File: src/rtl/uart_rx_ctrl.sv
// Bus register controller for the uart_rx receiver: configuration, byte draining, back-pressure and IRQ.
// Optional RX idle-timeout counter is built when UART_RX_TIMEOUT_EN is defined.
module uart_rx_ctrl #(
    parameter int ADDR_W    = 4,
    parameter int TIMEOUT_W = 16
) (
    input  logic              clk_i,
    input  logic              rst_i,
    input  logic              cmd_valid_i,
    output logic              cmd_ready_o,
    input  logic              cmd_we_i,
    input  logic [ADDR_W-1:0] cmd_addr_i,
    input  logic [31:0]       cmd_wdata_i,
    output logic              rsp_valid_o,
    input  logic              rsp_ready_i,
    output logic [31:0]       rsp_rdata_o,
    output logic [15:0]       baud_div_o,
    output logic              rx_re_o,
    output logic              rx_stall_o,
    input  logic [7:0]        rx_data_i,
    input  logic              rx_full_i,
    input  logic              rx_empty_i,
    output logic              irq_o
);

    typedef enum logic {IDLE, RESP} state_t;

    state_t      state, state_next;
    logic        accept, wr, rd;
    logic [31:0] addr_ext;
    logic        sel_ctrl, sel_status, sel_rdata, sel_baud, sel_timeout;
    logic [31:0] rdata_mux, timeout_rd;
    logic        rx_en, irq_en, underflow, timeout, irq_q;
    logic        pop, underflow_set;
    logic [15:0] baud;
    logic [31:0] rsp_rdata_q;
    logic        unused_wdata;

    assign unused_wdata = ^cmd_wdata_i[31:16];

    always_ff @(posedge clk_i) begin
        if (rst_i) state <= IDLE;
        else       state <= state_next;
    end

    always_comb begin
        state_next  = state;
        cmd_ready_o = 1'b0;
        rsp_valid_o = 1'b0;
        case (state)
            IDLE: begin
                cmd_ready_o = 1'b1;
                if (cmd_valid_i) state_next = RESP;
            end
            RESP: begin
                rsp_valid_o = 1'b1;
                if (rsp_ready_i) state_next = IDLE;
            end
            default: state_next = IDLE;
        endcase
    end

    assign accept      = cmd_ready_o & cmd_valid_i & ~rst_i;
    assign wr          = accept & cmd_we_i;
    assign rd          = accept & ~cmd_we_i;
    assign addr_ext    = 32'(cmd_addr_i);
    assign sel_ctrl    = (addr_ext == 32'h0);
    assign sel_status  = (addr_ext == 32'h4);
    assign sel_rdata   = (addr_ext == 32'h8);
    assign sel_baud    = (addr_ext == 32'hC);
    assign sel_timeout = (addr_ext == 32'h10);

    // The pop happens only in the acceptance cycle; an empty queue is never popped.
    assign pop           = rd & sel_rdata & ~rx_empty_i;
    assign underflow_set = rd & sel_rdata & rx_empty_i;

    always_comb begin
        rdata_mux = 32'd0;
        if (sel_ctrl)    rdata_mux = {30'd0, irq_en, rx_en};
        if (sel_status)  rdata_mux = {28'd0, timeout, underflow, rx_full_i, rx_empty_i};
        if (sel_rdata)   rdata_mux = rx_empty_i ? 32'd0 : {24'd0, rx_data_i};
        if (sel_baud)    rdata_mux = {16'd0, baud};
        if (sel_timeout) rdata_mux = timeout_rd;
    end

    always_ff @(posedge clk_i) begin
        if (rst_i) begin
            rx_en       <= 1'b0;
            irq_en      <= 1'b0;
            baud        <= 16'd867;
            underflow   <= 1'b0;
            rsp_rdata_q <= 32'd0;
            irq_q       <= 1'b0;
        end else begin
            if (accept) rsp_rdata_q <= cmd_we_i ? 32'd0 : rdata_mux;
            if (wr && sel_ctrl) begin
                rx_en  <= cmd_wdata_i[0];
                irq_en <= cmd_wdata_i[1];
            end
            if (wr && sel_baud) baud <= cmd_wdata_i[15:0];
            // Set beats a simultaneous W1C.
            if (underflow_set)                             underflow <= 1'b1;
            else if (wr && sel_status && cmd_wdata_i[2])   underflow <= 1'b0;
            irq_q <= irq_en & (~rx_empty_i | underflow | timeout);
        end
    end

`ifdef UART_RX_TIMEOUT_EN
    logic [TIMEOUT_W-1:0] timeout_lim, idle_cnt, cnt_next;
    logic                 timeout_hit, cnt_clr;

    assign cnt_next    = idle_cnt + 1'b1;
    assign cnt_clr     = rx_empty_i | pop | (timeout_lim == '0);
    assign timeout_hit = ~cnt_clr & (cnt_next == timeout_lim);
    assign timeout_rd  = 32'(timeout_lim);

    always_ff @(posedge clk_i) begin
        if (rst_i) begin
            timeout_lim <= '0;
            idle_cnt    <= '0;
            timeout     <= 1'b0;
        end else begin
            if (wr && sel_timeout) timeout_lim <= cmd_wdata_i[TIMEOUT_W-1:0];
            if (cnt_clr || timeout_hit) idle_cnt <= '0;
            else                        idle_cnt <= cnt_next;
            if (timeout_hit)                             timeout <= 1'b1;
            else if (wr && sel_status && cmd_wdata_i[3]) timeout <= 1'b0;
        end
    end
`else
    assign timeout    = 1'b0;
    assign timeout_rd = 32'd0;
`endif

    assign rsp_rdata_o = rsp_rdata_q;
    assign baud_div_o  = baud;
    assign rx_re_o     = pop;
    assign rx_stall_o  = ~rx_en | rx_full_i;
    assign irq_o       = irq_q;

endmodule
File: config.mk
export PLATFORM = asap7
export DESIGN_NAME = uart_rx_ctrl
export DESIGN_NICKNAME = d
export VERILOG_FILES = /design/src/rtl/uart_rx_ctrl.sv
export SDC_FILE = /design/constraint.sdc
export NUM_CORES = 1
export LEC_CHECK = 0
export ABC_AREA = 1
export BUFFER_PORTS_ARGS = -buffer_cell BUFx2_ASAP7_75t_R
export CAP_MARGIN = 20
export CORE_MARGIN = 1
export CORE_UTILIZATION = 35
export CORNER = WC
export DETAILED_ROUTE_END_ITERATION = 10
export SYNTH_ARGS = -nofsm -noshare
export SYNTH_HDL_FRONTEND = slang
export SYNTH_SLANG_ARGS = --single-unit
File: constraint.sdc
# times in ps, capacitances in fF
create_clock -name clk_i -period 820 [get_ports clk_i]
set_input_delay 82 -clock clk_i [delete_from_list [all_inputs] [get_ports clk_i]]
set_output_delay 82 -clock clk_i [all_outputs]
set_load 2 [all_outputs]
-- Yosys cells after proc, flatten, opt, wreduce, memory -nomap -nowiden
Index checks and enable logic that the tools add are counted.
Widths: inputs -> output; s select.
- muxes and demuxes: 13
- equality and inequality tests: 3
- bitwise operators: 15
- reductions and logical operators: 6
- operators with widths (kind ; count):
    $mux 32 ; 4
    $logic_not 32->1 ; 1
    $and 1x1->1 ; 8
    $eq 4x4->1 const B ; 2
    $mux 8 ; 1
    $mux 1 ; 6
    $not 1->1 ; 5
    $eq 4x3->1 const B ; 1
    $logic_and 1x1->1 ; 4
    $mux 2 ; 1
    $or 1x1->1 ; 2
    $pmux 1 s2 ; 1
    $reduce_bool 2->1 ; 1
- input port bits: 51
- output and inout port bits: 53
- word-level logic and storage cells: 44
- flip-flop bits (word level): 53

-- Longest topological paths before layout
Gate-level depths: netlist of run 1.
- depth in word-level cells: 8
- mapped depth: 6

-- Worst setup path after synthesis of run 1
Ideal clock, no wire load.
- path kind: reg2reg
- from: reg state
- to: reg baud[0] (netlist: baud_div_o[0])
- setup time: 29.9 ps
- data required time: 790.1 ps
- path slack: 449.1 ps
- buffers on the path: 1
- data arrival time: 341.0 ps
- period minus slack after synthesis: 370.9 ps
- stages on the path, launching flop included: 7
- cells stage by stage: DFFHQNx1 > NAND2x2 > NOR2x2 > NAND2x2 > BUFx6f > OAI21x1 > NAND3x1
- longest elaborated chain between the ends: 5
- ends and longest elaborated chain (element ; RTL line ; source):
    start, declared ; 28 ; state_t state, state_next;
    start signal, assigned ; 43 ; else state <= state_next;
    $mux 1 ; 50 ; case (state)
    $and 1x1->1 (2 in series) ; 63 ; assign accept = cmd_ready_o & cmd_valid_i & ~rst_i;
    $and 1x1->1 ; 64 ; assign wr = accept & cmd_we_i;
    $logic_and 1x1->1 ; 100 ; if (wr && sel_baud) baud <= cmd_wdata_i[15:0];
    end signal, assigned ; 100 ;
    end, declared ; 35 ; logic [15:0] baud;
No other way between the ends.
A chain may end at the register's enable or synchronous reset.

-- Worst setup path in the final report of run 1
- from: reg state
- to: out rx_re_o
- longest elaborated chain between the ends: 6
- ends and longest elaborated chain (element ; RTL line ; source):
    $mux 1 ; 50 ;
    $and 1x1->1 (2 in series) ; 63 ;
    $and 1x1->1 ; 65 ; assign rd = accept & ~cmd_we_i;
    $and 1x1->1 (2 in series) ; 74 ; assign pop = rd & sel_rdata & ~rx_empty_i;
    end, declared ; 18 ; output logic rx_re_o,
No other way between the ends.

==> metrics, run 1 <==
Cell Pwr Density 1990 mW/mm²; Die Area 139 µm²; commonest non-fill, non-tap cell in the layout BUFx2; Die Wd 11.8 µm; Worst setup EP type output pin; initial detailed-routing violation count 46; DR vias 2440; final max-slew violation count 0; unrepaired setup endpoints after global routing false; CTS Root Cell BUFx2; prevailing post-synth register cell DFFHQNx1; Yosys reg bits 37; GRT Overall Usage 0.0611; minimum clock period 542 ps; critical setup path kind reg2out; share of cells above drive strength 1 0.286; WL per Instance 1.63 µm; setup TNS 0 ps; die span in y 11.8 µm; commonest non-fill, non-tap cells in the layout BUFx2, INVx1, DFFHQNx1; CTS H-tree depth 2; post-CTS sizing 0; worst slew pin tran 260 ps; clk slew on worst S/H paths 57 ps; clk sinks 37; vias in the first global route 2385; setup violators final 0; GRT overflow 0; std cell rows 35; synth unique cells 23; Clock Latency Late Sink 79 ps; M2 WL 288 µm; R2R Path End baud_div_o[11]; CTS buffer count 5; Initial Utilization 0.365; final net count 407; FFs w/ async S/R, synth 0; via-per-instance ratio 5.71; # IOs 104; Final Hold Viols 0; Synth Instances 289; Critical Path Source Type flip-flop; DR pass1 iterations 2; routed length on M3 285 µm; Ys Warns 1; first-pass GRT wire length 1100 µm; Post-Route WL 695 µm; FF-to-FF path depth 5; M4 wire length 83 µm; CTS Hold Bufs 0; area delta synth->final 19.2%; FMAX 1850 MHz; Post-DRT Antenna Nets 0; Worst Path Arrival 460 ps; Lkg Pwr 465 nW; post-detail-place hpwl 524 µm; worst reg2reg setup slack 378 ps; worst vdd ir 0.550 mV; Hold Crit Class in2reg; mapped cell area 33.5 µm²; reg2reg start state; Hold Crit Endpoint state; port bufs 71; status finished clean; maxcap violations 0; Longest Clk Path Bufs 2; CTS tree built; drc violations 0; Hold Path Depth 3; hold slack 31.4 ps; CP max FO 16; final weighted congestion in routability-driven placement 0.515; period utilisation layout 0.661; syn_area_per_cell 0.116 µm²; hold path start rsp_ready_i; Ant. Diodes 0; setup bufs post-CTS 0; largest net degree at the start of global routing 30; register area share after synthesis 0.322; skew final 8.67 ps; Worst Path Required 738 ps; CORE AREA 91.9 µm²; Rel. slew slack 0.187
[critical path: stages (launching register included)]
cell and delay [ps]:
DFFHQNx1 121, AND2x4 55, NAND2x2 65, NOR2x2 66
AND3x1 37, BUFx2 33
[cell type report]
class	instances	area, µm²
well taps	70	2.04
repair buffers	72	5.25
clock buffers	7	0.554
clock inverters	1	0.0729
flip-flops and latches	37	10.8
multi-input cells	167	17.9
tie cells	16	0.700
inverters	57	2.61
fillers	528	51.9
[kinds of logic after synthesis]
group | share of synthesized area
buffers and inverters | 0.142
flip-flops | 0.322
other | 0.00130
AND/OR/NAND/NOR | 0.353
AO/OA/AOI/OAI | 0.183
[how the worst max path moves through the flow]
stage	startpoint	endpoint	slack, ps	cells past startpoint
3_3_place_gp	rst_i	baud_div_o[8]	284	6
2_1_floorplan	state	baud_div_o[0]	449	6
3_5_place_dp	rst_i	baud_div_o[1]	279	6
6_report	state	rx_re_o	278	5
4_1_cts	state	rx_re_o	274	5
5_1_grt	state	rx_re_o	256	5
[Yosys cell counts, types with 4 or more instances]
| cell | n | area, µm² |
|---|---|---|
| INVx1 | 51 | 2.23 |
| DFFHQNx1 | 37 | 10.8 |
| NAND2x1 | 29 | 2.54 |
| AOI21x1 | 27 | 3.15 |
| BUFx2 | 23 | 1.68 |
| NAND3x1 | 23 | 3.69 |
| OR3x1 | 21 | 1.84 |
| NOR2x1 | 20 | 1.75 |
| AO21x1 | 19 | 1.66 |
| OAI21x1 | 9 | 1.05 |
| AND2x2 | 5 | 0.437 |
| INVx2 | 5 | 0.292 |
| NAND2x2 | 4 | 0.583 |
[per-layer routing]
layer / GRT usage / vias to the layer above / part of all wire
M5: 0.0214 / 0 / 0.053
M6: 0 / 0 / 0
M1: - / 1004 / -
M7: 0 / - / 0
M4: 0.0311 / 40 / 0.12
M3: 0.108 / 138 / 0.41
M2: 0.141 / 1258 / 0.41
[per-stage QoR]
stage | power (W) | instances | setup slack, ps | utilization | cell area (µm²)
6_report | 0.0000794 | 427 | 278 | 0.435 | 40.0
5_1_grt | 0.0000817 | 427 | 256 | 0.435 | 40.0
4_1_cts | 0.0000797 | 427 | 274 | 0.435 | 40.0
3_5_place_dp | 0.0000592 | 419 | 279 | 0.428 | 39.3
3_3_place_gp | 0.0000592 | 419 | 284 | 0.428 | 39.3
2_1_floorplan | 0.0000558 | 304 | 449 | - | 34.2
[sequential cells by signal, indices dropped and copies added, names as in the netlist]
register     cells
underflow        1
rsp_rdata_o     16
rx_en            1
state            1
irq_en           1
baud_div_o      16
irq_o            1
[power by group]
group,switching (W),internal (W),total [W]
clock,0.0000142,0.00000794,0.0000221
combinational,0.00000911,0.00000457,0.0000140
sequential,0.000000517,0.0000426,0.0000432
total,0.0000238,0.0000552,0.0000794
Note: power is estimated with default switching activity, not from simulation.
==> run 2, diff against run 1 <==
ABC_AREA = 0   (was 1)
clock period = 520 ps   (was 820 ps; I/O delays follow)
==> run 2 against run 1 <==
  * Die area shrank 16%
  * Wire length shrank 20%
  * Final cell count shrank 18%
  * Clock power grew 120%
  * Setup slack lost 200 ps
  * Non-clock buffer count grew 2
  * Synthesized cell count shrank 21%
  * Sequential power grew 55%
  * Synthesized area shrank 19%
  * Clock skew shrank 0.33 ps
  * Largest power group unchanged
==> metrics, run 2 <==
status finished clean (unchanged); multi-input logic area 11.4 µm² (was 17.9 µm²); CP max stage cell DFFHQNx1 (unchanged); commonest non-fill, non-tap cells in the layout BUFx2, INVx1, DFFHQNx1 (unchanged); GRT overflow 0 (unchanged); Longest Clk Path Bufs 2 (unchanged); initial detailed-routing violation count 32 (was 46); Final Hold Viols 0 (unchanged); FFs w/ async S/R, synth 0 (unchanged); std cell rows 32 (was 35); # fillers 429 (was 528); syn_area_per_cell 0.119 µm² (was 0.116 µm²); FMAX 2270 MHz; Worst setup EP type output pin (unchanged); final instance area 33.0 µm² (was 40.0 µm²); fin util 0.437 (was 0.435); Post-Route WL 555 µm (was 695 µm); Critical Path Source Type flip-flop (unchanged); Rel. slew slack 0.509 (was 0.187); Die Area 117 µm² (was 139 µm²); Max stage delay on crit path 119 ps (was 121 ps); DR pass1 iterations 2 (unchanged); critical setup path kind reg2out (unchanged); Worst Path Arrival 389 ps (was 460 ps); crit path cell chain NAND2x1 > OR3x1 > NOR2x1 > BUFx2 (was AND2x4 > NAND2x2 > NOR2x2 > AND3x1 > BUFx2); Post-DRT Antenna Nets 0 (unchanged); Ys Warns 1 (unchanged); largest family of logic cells by synthesized area compound AO/OA/AOI/OAI gates (was simple AND/OR/NAND/NOR gates); worst slew pin tran 157 ps (was 260 ps); share of the synthesized area in the top cell type 0.398 (was 0.322); hold slack 8.99 ps (was 31.4 ps); setup violators final 0 (unchanged); Hold Crit Class in2reg (unchanged); Cell Pwr Density 3900 mW/mm² (was 1990 mW/mm²); DP Area 32.0 µm² (was 39.3 µm²); WP buf/inv 1 (unchanged); clk sinks 37 (unchanged); largest delay contributor family on the critical path simple AND/OR/NAND/NOR gates (unchanged); minimum clock period 441 ps; port bufs 71 (unchanged); CTS H-tree depth 2 (unchanged); post-detail-place hpwl 435 µm (was 524 µm); Synth area leaders DFFHQNx1, NAND2x1, BUFx2, INVx1, OAI22x1 (was DFFHQNx1, NAND3x1, AOI21x1, NAND2x1, INVx1); Yosys reg bits 37 (unchanged); via-per-instance ratio 5.59 (was 5.71); leading area contributor after synthesis DFFHQNx1 (unchanged); register area share after synthesis 0.398 (was 0.322); largest net degree at the start of global routing 33 (was 30); final weighted congestion in routability-driven placement 0.558 (was 0.515); GRT Overall Usage 0.0587 (was 0.0611); period utilisation layout 0.847; skew final 8.34 ps (was 8.67 ps); CORE AREA 75.6 µm² (was 91.9 µm²); prevailing post-synth register cell DFFHQNx1 (unchanged); WL per Instance 1.58 µm (was 1.63 µm); commonest non-fill, non-tap cell in the layout BUFx2 (unchanged); DR vias 1962 (was 2440); M4 wire length 70 µm (was 83 µm); Simple-Gate Fraction of Synth Area 0.209 (was 0.353); CTS buffer count 5 (unchanged); final max-slew violation count 0 (unchanged); mapped cell area 27.1 µm² (was 33.5 µm²); Clock Latency Late Sink 79 ps (about the same); most common cell in the netlist INVx1 (unchanged); drc violations 0 (unchanged); register area 10.8 µm² (unchanged); Compound-Gate Fraction of Synth Area 0.210 (was 0.183); share of cells above drive strength 1 0.415 (was 0.286); vias in the first global route 1898 (was 2385); Die Wd 10.8 µm (was 11.8 µm); final net count 337 (was 407); XOR/XNOR Fraction of Synth Area 0 (unchanged); area delta synth->final 21.8% (was 19.2%); synth unique cells 25 (was 23); unrepaired setup endpoints after global routing false (unchanged); CTS Root Cell BUFx2 (unchanged); Initial Utilization 0.359 (was 0.365); clk slew on worst S/H paths 57 ps (about the same); worst vdd ir 1.32 mV (was 0.550 mV); Synth top cells by count INVx1, DFFHQNx1, BUFx2, NAND2x1 (was INVx1, DFFHQNx1, NAND2x1, AOI21x1); maxcap violations 0 (unchanged); Lkg Pwr 437 nW (was 465 nW); # IOs 104 (unchanged); die span in y 10.8 µm (was 11.8 µm); M2 WL 211 µm (was 288 µm); CTS tree built (unchanged); CP max FO 6 (was 16); setup TNS 0 ps (unchanged); Ant. Diodes 0 (unchanged); Worst Path Required 468 ps (was 738 ps); Synth Instances 228 (was 289); first-pass GRT wire length 843 µm (was 1100 µm); area share of fa/ha/maj cells after synthesis 0 (unchanged); routed length on M3 216 µm (was 285 µm)
-- run 2: cell types whose count changed in the layout (fill, tap and decap cells not counted), sizes merged, moves of 11 or more --
cell   delta
NAND3    -23
AOI21    -27
OR3      -18
NOR2     -13
INV      -15
OA211    +11
-- run 2: power breakdown --
part / switching [W] / internal (W) / leakage [nW]
Sequential: 0.000000499 / 0.0000664 / 98.1
Clock: 0.0000228 / 0.0000261 / 17.6
Combinational: 0.00000732 / 0.00000515 / 321
-- run 2: path summary, 6_finish.rpt --
kind | startpoint | to | slack [ps] | cells past startpoint
setup reg to reg | state | rsp_rdata_o[15] | 127 | 5
hold reg to reg | rsp_rdata_o[0] | rsp_rdata_o[0] | 77 | 1
setup / recovery | state | rx_re_o | 79 | 4
hold / removal | rsp_ready_i | state | 9 | 3
-- run 2: timing repair --
action / CTS / global route
resized for setup: 0 / 0
setup buffers: 0 / 0
hold endpoints to repair: 1 / 0
hold buffers: 1 / 0
-- run 2: per-stage QoR --
step	cells	setup slack, ps	power [W]
CTS	351	76.1	0.000130
global placement	342	110	0.0000825
detailed placement	342	110	0.0000826
global route	351	59.8	0.000132
finish	351	79.4	0.000129
floorplan	243	114	0.0000790
-- run 2: layer usage --
metal  up-vias  track usage  share of wire
M3         130       0.0986           0.39
M1         809            -              -
M2         970        0.120           0.38
M6           0            0              0
M4          53       0.0342           0.13
M5           0       0.0400           0.10
M7           -            0              0
-- run 2: layout make-up --
| cell class | count | area share |
|---|---|---|
| Multi-Input combinational cell | 110 | 0.344 |
| Sequential cell | 37 | 0.327 |
| Timing Repair Buffer | 74 | 0.166 |
| Tap cell | 64 | 0.0565 |
| Inverter | 42 | 0.0561 |
| Clock buffer | 7 | 0.0278 |
| Tie cell | 16 | 0.0212 |
| Clock inverter | 1 | 0.00221 |
-- run 2: worst reg2reg max path, stage by stage, from the launching register on --
cell      delay (ps)
DFFHQNx1         119
NAND2x1           33
OR3x1             80
OR2x2             72
OR3x1             60
OAI21x1           14
-- run 2: logic make-up after synthesis --
group,count (synthesis)
AND/OR/NAND/NOR,63
flip-flops,37
other,1
AO/OA/AOI/OAI,47
buffers and inverters,80
==> run 3, diff against run 2 <==
clock period = 430 ps   (was 520 ps; I/O delays follow)
==> run 3 against run 2 <==
  * Largest cell class unchanged
  * Largest power group unchanged
  * Core utilization is 1.6 points higher
  * Critical endpoint unchanged
  * Critical path depth grew 1
  * Critical path type unchanged
  * Sequential power increased by 21%
==> metrics, run 3 (same netlist as run 2, synthesis figures left out) <==
commonest non-fill, non-tap cell in the layout BUFx2 (unchanged); # fillers 444 (was 429); status finished clean (unchanged); Worst Path Required 387 ps (was 468 ps); period utilisation layout 0.920; Most common cell on crit path BUFx2; DR vias 2005 (was 1962); port bufs 71 (unchanged); Ant. Diodes 0 (unchanged); # IOs 104 (unchanged); WL per Instance 1.50 µm (was 1.58 µm); Die Wd 10.8 µm (unchanged); GRT Overall Usage 0.0585 (was 0.0587); clk sinks 37 (unchanged); share of cells above drive strength 1 0.446 (was 0.415); Post-Route WL 550 µm (was 555 µm); worst vdd ir 1.79 mV (was 1.32 mV); DP Area 32.5 µm² (was 32.0 µm²); final net count 353 (was 337); Lkg Pwr 456 nW (was 437 nW); M2 WL 205 µm (was 211 µm); CTS Root Cell BUFx2 (unchanged); M4 wire length 70 µm (unchanged); largest delay contributor family on the critical path simple AND/OR/NAND/NOR gates (unchanged); largest net degree at the start of global routing 21 (was 33); vias in the first global route 1919 (was 1898); CORE AREA 75.6 µm² (unchanged); worst slew pin tran 157 ps (about the same); Worst setup EP type output pin (unchanged); CTS H-tree depth 2 (unchanged); routed length on M3 224 µm (was 216 µm); hold slack 8.39 ps (was 8.99 ps); skew final 9.15 ps (was 8.34 ps); Tot Pwr 0.000157 W (was 0.000129 W); commonest non-fill, non-tap cells in the layout BUFx2, INVx1, DFFHQNx1 (unchanged); clk slew on worst S/H paths 58 ps (was 57 ps); final max-slew violation count 0 (unchanged); GRT overflow 0 (unchanged); critical setup path kind reg2out (unchanged); Critical Path Source Type flip-flop (unchanged); Post-DRT Antenna Nets 0 (unchanged); maxcap violations 0 (unchanged); FMAX 2530 MHz; final weighted congestion in routability-driven placement 0.545 (was 0.558); Final Hold Viols 0 (unchanged); final instance area 34.3 µm² (was 33.0 µm²); first-pass GRT wire length 851 µm (was 843 µm); Hold Crit Class in2reg (unchanged); Cell Pwr Density 4590 mW/mm² (was 3900 mW/mm²); CTS buffer count 5 (unchanged); minimum clock period 395 ps; WP buf/inv 2 (was 1); setup violators final 0 (unchanged); post-detail-place hpwl 442 µm (was 435 µm); crit path cell chain NAND2x1 > OR3x1 > BUFx2 > NOR2x1 > BUFx2 (was NAND2x1 > OR3x1 > NOR2x1 > BUFx2); DR pass1 iterations 2 (unchanged); Max stage delay on crit path 94 ps (was 119 ps); setup TNS 0 ps (unchanged); die span in y 10.8 µm (unchanged); CTS tree built (unchanged); Initial Utilization 0.359 (unchanged); std cell rows 32 (unchanged); area delta synth->final 26.3% (was 21.8%); Worst Path Arrival 353 ps (was 389 ps); CP max stage cell DFFHQNx1 (unchanged); initial detailed-routing violation count 49 (was 32); Die Area 117 µm² (unchanged); drc violations 0 (unchanged); CP max FO 5 (was 6); Clock Latency Late Sink 80 ps (was 79 ps); via-per-instance ratio 5.46 (was 5.59); unrepaired setup endpoints after global routing false (unchanged); Rel. slew slack 0.509 (about the same); Longest Clk Path Bufs 2 (unchanged)
==> run 3: stage by stage <==
stage           util  setup slack [ps]  std cells
3_5_place_dp   0.430              34.0        348
5_1_grt        0.453              17.3        367
2_1_floorplan      -              24.1        243
6_report       0.453              34.5        367
3_3_place_gp   0.430              35.3        348
4_1_cts        0.445              30.8        358
==> run 3: power by group <==
group | total (W) | internal (W) | switching, W
sequential | 0.0000808 | 0.0000803 | 0.000000403
combinational | 0.0000174 | 0.00000760 | 0.00000947
clock | 0.0000592 | 0.0000316 | 0.0000275
==> run 3: final timing paths <==
path,start,end,slack (ps),depth (start not counted)
worst max-delay path,state,rx_re_o,35,5
worst min-delay path,cmd_wdata_i[0],rx_en,8,2
worst max register to register,state,baud_div_o[7],80,5
worst min register to register,rsp_rdata_o[2],rsp_rdata_o[2],76,1
==> run 3: per-layer routing <==
metal | vias up | part of all wire | track usage
M7 | - | 0 | 0
M6 | 0 | 0 | 0
M5 | 0 | 0.091 | 0.0356
M4 | 50 | 0.13 | 0.0314
M3 | 148 | 0.41 | 0.103
M2 | 966 | 0.37 | 0.120
M1 | 841 | - | -
==> run 3: area by class of cell <==
cell class | count | area (µm²) | area share
inverter | 42 | 1.85 | 0.0540
tap | 64 | 1.87 | 0.0545
timing repair buffer | 90 | 6.71 | 0.196
clock inverter | 1 | 0.0729 | 0.00213
sequential | 37 | 10.8 | 0.315
clock buffer | 7 | 0.919 | 0.0268
tie | 16 | 0.700 | 0.0204
multi-input combinational | 110 | 11.4 | 0.331
==> run 3: what timing repair did <==
item | 4_1_cts | 5_1_grt
setup buffers | 0 | 0
hold endpoints to repair | 2 | 9
setup endpoints to repair | 0 | 0
resized for setup | 0 | 0
hold buffers | 2 | 9
==> run 3: worst register-to-register path, delay by kind of cell, from the launching register on <==
family                 cells  stage delay [ps]
flip-flops                 1               94
AND/OR/NAND/NOR            3              144
AO/OA/AOI/OAI              1               40
buffers and inverters      1               49
